## config.mk

```make
export PLATFORM = asap7
export DESIGN_NAME = wb_ram_bridge
export DESIGN_NICKNAME = d
export VERILOG_FILES = /design/src/rtl/wb_ram_bridge.sv
export SDC_FILE = /design/constraint.sdc
export NUM_CORES = 1
export LEC_CHECK = 0
export ABC_AREA = 1
export BUFFER_PORTS_ARGS = -buffer_cell BUFx4_ASAP7_75t_R
export CAP_MARGIN = 5
export CORE_UTILIZATION = 50
export CORNER = TC
export CTS_CLUSTER_DIAMETER = 20
export DETAILED_ROUTE_END_ITERATION = 10
export GPL_TIMING_DRIVEN = 1
export PLACE_DENSITY = 0.77
export SLEW_MARGIN = 20
export SYNTH_ARGS = -nofsm -noshare
export SYNTH_HDL_FRONTEND = slang
export SYNTH_SLANG_ARGS = --single-unit
```

## constraint.sdc

```tcl
# times in ps, capacitances in fF
create_clock -name wb_clk_i -period 810 [get_ports wb_clk_i]
set_clock_uncertainty 15 [all_clocks]
set_input_delay 121.5 -clock wb_clk_i [delete_from_list [all_inputs] [get_ports wb_clk_i]]
set_output_delay 121.5 -clock wb_clk_i [all_outputs]
set_load 10 [all_outputs]
```

## src/rtl/wb_ram_bridge.sv

```systemverilog
// rtl/wb_ram_bridge.sv - Wishbone slave bridge into the uP16 program/data RAM banks
// Halts the CPU via hold/ack, then performs a word read, word write or byte read-modify-write.
module wb_ram_bridge #(
    parameter logic [31:0] BASE_ADDR = 32'h3000_0000,
    parameter logic [31:0] ADDR_MASK = 32'hFFFF_C000,
    parameter int unsigned RD_LAT    = 1,
    parameter int unsigned TIMEOUT   = 255
) (
    input  logic        wb_clk_i,
    input  logic        wb_rst_ni,
    input  logic        wbs_stb_i,
    input  logic        wbs_cyc_i,
    input  logic        wbs_we_i,
    input  logic [3:0]  wbs_sel_i,
    input  logic [31:0] wbs_dat_i,
    input  logic [31:0] wbs_adr_i,
    output logic        wbs_ack_o,
    output logic [31:0] wbs_dat_o,
    output logic        cpu_hold_o,
    input  logic        cpu_hold_ack_i,
    output logic        mem_own_o,
    output logic [11:0] mem_addr_o,
    output logic [15:0] mem_data_o,
    output logic        mem_en_o,
    output logic        mem_rw_o,
    input  logic [15:0] mem_data_i,
    output logic        bridge_err_o
);

    typedef enum logic [2:0] {S_IDLE, S_HOLD, S_RD, S_WR, S_ACK} state_t;

    localparam logic [7:0] TMO_MAX = 8'(TIMEOUT);
    localparam logic [1:0] LAT_MAX = 2'(RD_LAT);

    state_t      state_q;
    logic [7:0]  tmo_cnt_q;
    logic [1:0]  lat_cnt_q;
    logic        we_q;
    logic [1:0]  sel_q;
    logic [15:0] wdata_q;
    logic        abort_q;
    logic [15:0] merged_d;
    logic        hit;
    logic        unused_bits;

    assign unused_bits = ^{wbs_sel_i[3:2], wbs_dat_i[31:16]};
    assign hit = wbs_cyc_i & wbs_stb_i & ((wbs_adr_i & ADDR_MASK) == BASE_ADDR) & ~wbs_ack_o;

    // Selected byte lanes come from the write data, the rest from the word just read.
    always_comb begin
        merged_d = mem_data_i;
        if (sel_q[0]) merged_d[7:0]  = wdata_q[7:0];
        if (sel_q[1]) merged_d[15:8] = wdata_q[15:8];
    end

    always_ff @(posedge wb_clk_i or negedge wb_rst_ni) begin
        if (!wb_rst_ni) begin
            state_q      <= S_IDLE;
            tmo_cnt_q    <= '0;
            lat_cnt_q    <= '0;
            we_q         <= 1'b0;
            sel_q        <= '0;
            wdata_q      <= '0;
            abort_q      <= 1'b0;
            wbs_ack_o    <= 1'b0;
            wbs_dat_o    <= '0;
            cpu_hold_o   <= 1'b0;
            mem_own_o    <= 1'b0;
            mem_addr_o   <= '0;
            mem_data_o   <= '0;
            mem_en_o     <= 1'b0;
            mem_rw_o     <= 1'b0;
            bridge_err_o <= 1'b0;
        end else begin
            wbs_ack_o <= 1'b0;
            wbs_dat_o <= '0;
            case (state_q)
                S_IDLE: begin
                    if (hit) begin
                        mem_addr_o <= wbs_adr_i[13:2];
                        wdata_q    <= wbs_dat_i[15:0];
                        we_q       <= wbs_we_i;
                        sel_q      <= wbs_sel_i[1:0];
                        tmo_cnt_q  <= '0;
                        abort_q    <= 1'b0;
                        cpu_hold_o <= 1'b1;
                        state_q    <= S_HOLD;
                    end
                end
                S_HOLD: begin
                    if (!wbs_cyc_i) begin
                        cpu_hold_o <= 1'b0;
                        state_q    <= S_IDLE;
                    end else if (cpu_hold_ack_i) begin
                        if (!we_q || (sel_q[0] ^ sel_q[1])) begin
                            mem_own_o <= 1'b1;
                            mem_en_o  <= 1'b1;
                            mem_rw_o  <= 1'b0;
                            lat_cnt_q <= '0;
                            state_q   <= S_RD;
                        end else if (sel_q == 2'b11) begin
                            mem_own_o  <= 1'b1;
                            mem_en_o   <= 1'b1;
                            mem_rw_o   <= 1'b1;
                            mem_data_o <= wdata_q;
                            state_q    <= S_WR;
                        end else begin
                            wbs_ack_o <= 1'b1;
                            state_q   <= S_ACK;
                        end
                    end else if (tmo_cnt_q == TMO_MAX) begin
                        wbs_ack_o    <= 1'b1;
                        wbs_dat_o    <= 32'hDEAD_BEEF;
                        bridge_err_o <= 1'b1;
                        state_q      <= S_ACK;
                    end else begin
                        tmo_cnt_q <= tmo_cnt_q + 8'd1;
                    end
                end
                S_RD: begin
                    if (!wbs_cyc_i) abort_q <= 1'b1;
                    if (lat_cnt_q == LAT_MAX) begin
                        if (we_q) begin
                            mem_rw_o   <= 1'b1;
                            mem_data_o <= merged_d;
                            state_q    <= S_WR;
                        end else if (abort_q || !wbs_cyc_i) begin
                            mem_en_o   <= 1'b0;
                            mem_own_o  <= 1'b0;
                            cpu_hold_o <= 1'b0;
                            state_q    <= S_IDLE;
                        end else begin
                            mem_en_o  <= 1'b0;
                            wbs_ack_o <= 1'b1;
                            wbs_dat_o <= {16'h0, mem_data_i};
                            state_q   <= S_ACK;
                        end
                    end else begin
                        lat_cnt_q <= lat_cnt_q + 2'd1;
                    end
                end
                S_WR: begin
                    mem_en_o <= 1'b0;
                    mem_rw_o <= 1'b0;
                    if (abort_q || !wbs_cyc_i) begin
                        mem_own_o  <= 1'b0;
                        cpu_hold_o <= 1'b0;
                        state_q    <= S_IDLE;
                    end else begin
                        wbs_ack_o <= 1'b1;
                        state_q   <= S_ACK;
                    end
                end
                S_ACK: begin
                    cpu_hold_o <= 1'b0;
                    mem_own_o  <= 1'b0;
                    state_q    <= S_IDLE;
                end
                default: state_q <= S_IDLE;
            endcase
        end
    end

endmodule

```

==> impl_metrics.py <==
metrics = {
    "setup_path": {
        "start_kind": "flop",
        "reg2reg_depth": 6,
        "cp_max_fo": 63,
        "crit_type": "reg -> reg",
        "crit_required_ps": 838,
        "cp-end-kind": "flop",
        "cp.arrival_ps": 430,
    },
    "place": {
        "placed_cells": 824,
        "routabilityCongestion": 0.564,
        "place_area_um2": 90.7,
        "hpwl_mm": 1.11,
        "place_ws_ps": 389,
        "portBuffers": 130,
    },
    "synthesis": {
        "synth_flop_cell": "DFFASRHQNx1",
        "ys_ff_latch": 84,
        "yosys.area.top_type": "DFFASRHQNx1",
        "synth.most_common_cell": "NAND2x1",
        "syn_area_per_cell_um2": 0.133,
        "synth_cells": 553,
        "synth_common_cells": "110 x NAND2x1, 90 x INVx1, 84 x DFFASRHQNx1",
        "yosys_warnings": 1,
        "ys_seq_area_share_pct": 43.2,
        "synth_cell_types": 30,
        "ys_async_sr_fraction_pct": 100,
        "synthTopCellsByArea": "DFFASRHQNx1 43%, NAND2x1 13%, OAI21x1 11%",
        "netlist_area_um2": 73.7,
        "synth_top_area_share_pct": 43.2,
    },
    "timing": {
        "layout_setup_ws_ps": 409,
        "tightestPinTransition_ps": 221,
        "fin_crit_sh_pct": 49.5,
        "rsz0062_at_grt": "false",
        "final.min_clock_period_ps": 401,
        "setup_viol": 0,
        "drv_slew": 0,
        "max_freq_ghz": 2.49,
        "tns_ps": 0,
        "slew_headroom_pct": 30.8,
        "hold_viol": 0,
    },
    "clocking": {
        "cts.sinks": 84,
        "postCtsHoldBufs": 0,
        "cts-root-buf": "BUFx4",
        "clockBufferDepth": 2,
        "clkLatencyLatePin_ps": 64,
        "htreeDepth": 3,
        "clkTransAtPathRegs_ps": 24,
        "cts_setup_buffers": 0,
        "cts_inserted_buffers": 9,
        "cts_resized": 0,
        "cts_tree": "done",
    },
    "cells_and_area": {
        "nets": 837,
        "antenna_cells": 0,
        "multi_input_area_um2": 34.4,
        "layout-drive-gt1-share_pct": 23.7,
        "fin_area_um2": 92.5,
        "synthToLayoutAreaGrowth_pct": 25.4,
        "fill_cells": 803,
        "regArea_um2": 31.8,
        "stdcell_count": 839,
    },
    "routing": {
        "drt_iter0_drc": 70,
        "drcViolationCount": 0,
        "ant_nets": 0,
        "dr_total_vias": 5018,
        "drt_pre_antenna_iters": 4,
        "wl_per_cell_um": 1.66,
        "finalWirelength_mm": 1.39,
        "via_per_inst": 5.98,
    },
    "grt": {
        "grt_pass1_wl_mm": 2.29,
        "grt_pass1_vias": 4760,
        "grt_util_all_layers_pct": 9.02,
        "grt.overflow.total": 0,
        "grt_max_degree": 85,
    },
    "run": {
        "cap_violations": 0,
    },
    "floorplan": {
        "die_h_um": 14.1,
        "rows": 44,
        "ios": 156,
        "die_area_um2": 200,
        "core_um2": 144,
        "initial_core_util_pct": 51.3,
        "chipWidth_um": 14.1,
    },
    "power_and_ir_drop": {
        "power_density_nw_per_um2": 4270,
        "leakage_nw": 80.3,
        "p_total_uw": 395,
        "ir_worst_vdd_mv": 1.13,
    },
    "status": {
        "status": "completed",
    },
    "worst_hold_path": {
        "hp-class": "reg -> reg",
        "hold_path_depth": 1,
    },
}
==> state kept, by name, summed over array words and instances, names as in the netlist <==
| register | flops |
|---|---|
| we_q | 1 |
| abort_q | 1 |
| mem_data_o | 16 |
| bridge_err_o | 1 |
| wbs_ack_o | 1 |
| mem_en_o | 1 |
| tmo_cnt_q | 8 |
| mem_own_o | 1 |
| mem_addr_o | 12 |
| mem_rw_o | 1 |
| sel_q | 2 |
| wbs_dat_o | 17 |
| wdata_q | 16 |
| lat_cnt_q | 2 |
| cpu_hold_o | 1 |
| state_q | 3 |
==> metrics by stage <==
step           utilization [%]  hold slack (ps)
3_3_place_gp              62.9             39.4
6_report                  64.3             39.6
4_1_cts                   64.3             39.1
3_5_place_dp              63.1             40.1
5_1_grt                   64.3             40.3
2_1_floorplan                -             37.6
==> final timing paths <==
| kind | to | from | slack, ps |
|---|---|---|---|
| min in group asynchronous | mem_addr_o[5] | wb_rst_ni | 70 |
| min | abort_q | abort_q | 40 |
| max reg2reg | wdata_q[9] | state_q[0] | 409 |
| max | wdata_q[9] | state_q[0] | 409 |
| max in group asynchronous | mem_rw_o | wb_rst_ni | 648 |
| min reg2reg | abort_q | abort_q | 40 |
==> cells in the final DEF (no fill, tap or decap), types with 9 or more instances in the layout <==
cell type,Yosys,final
NAND2x1,110,110
NAND3x1,21,21
OAI21x1,71,71
BUFx4,0,139
AND2x2,11,11
NOR2x1,45,45
AND3x1,9,9
DFFASRHQNx1,84,84
TIEHIx1,1,84
AO21x1,25,25
AOI21x1,20,20
INVx1,90,90
==> final cells by class <==
class	instances	share of cell area [%]
multi-input cells	335	37.2
flip-flops and latches	84	34.4
repair buffers	133	14.8
inverters	95	4.67
tie cells	89	4.21
well taps	88	2.78
clock buffers	13	1.73
clock inverters	2	0.189
==> per-layer routing <==
metal	GRT usage (%)	vias up	wire (um)
M7	0	-	0
M6	0	0	0
M5	3.30	0	52
M1	-	1991	-
M3	16.5	299	633
M2	20.9	2673	527
M4	4.01	55	179
==> report_power, final <==
group | switching [mW] | total [mW] | leakage, nW | internal (mW)
Sequential | 0.00986 | 0.134 | 15.2 | 0.124
Clock | 0.0407 | 0.0785 | 2.27 | 0.0378
Combinational | 0.121 | 0.182 | 62.8 | 0.0607
==> worst max-delay path, stage by stage, from the launching register on <==
cell,delay [ps]
DFFASRHQNx1,101
AND3x1,58
INVx1,34
NOR2x1,17
BUFx3,99
NAND2x1,27
OAI21x1,14
==> cells by family (layout without fill, tap and decap cells) <==
| group | after synthesis | count (layout) | share of synthesized area, % |
|---|---|---|---|
| compound gates | 120 | 120 | 18.0 |
| xor+xnor | 1 | 1 | 0.218 |
| buf+inv | 132 | 243 | 10.0 |
| flops | 84 | 84 | 43.2 |
| other cells | 2 | 89 | 0.119 |
| simple gates | 214 | 214 | 28.5 |
No activity file was read; power rests on OpenSTA's default activity.
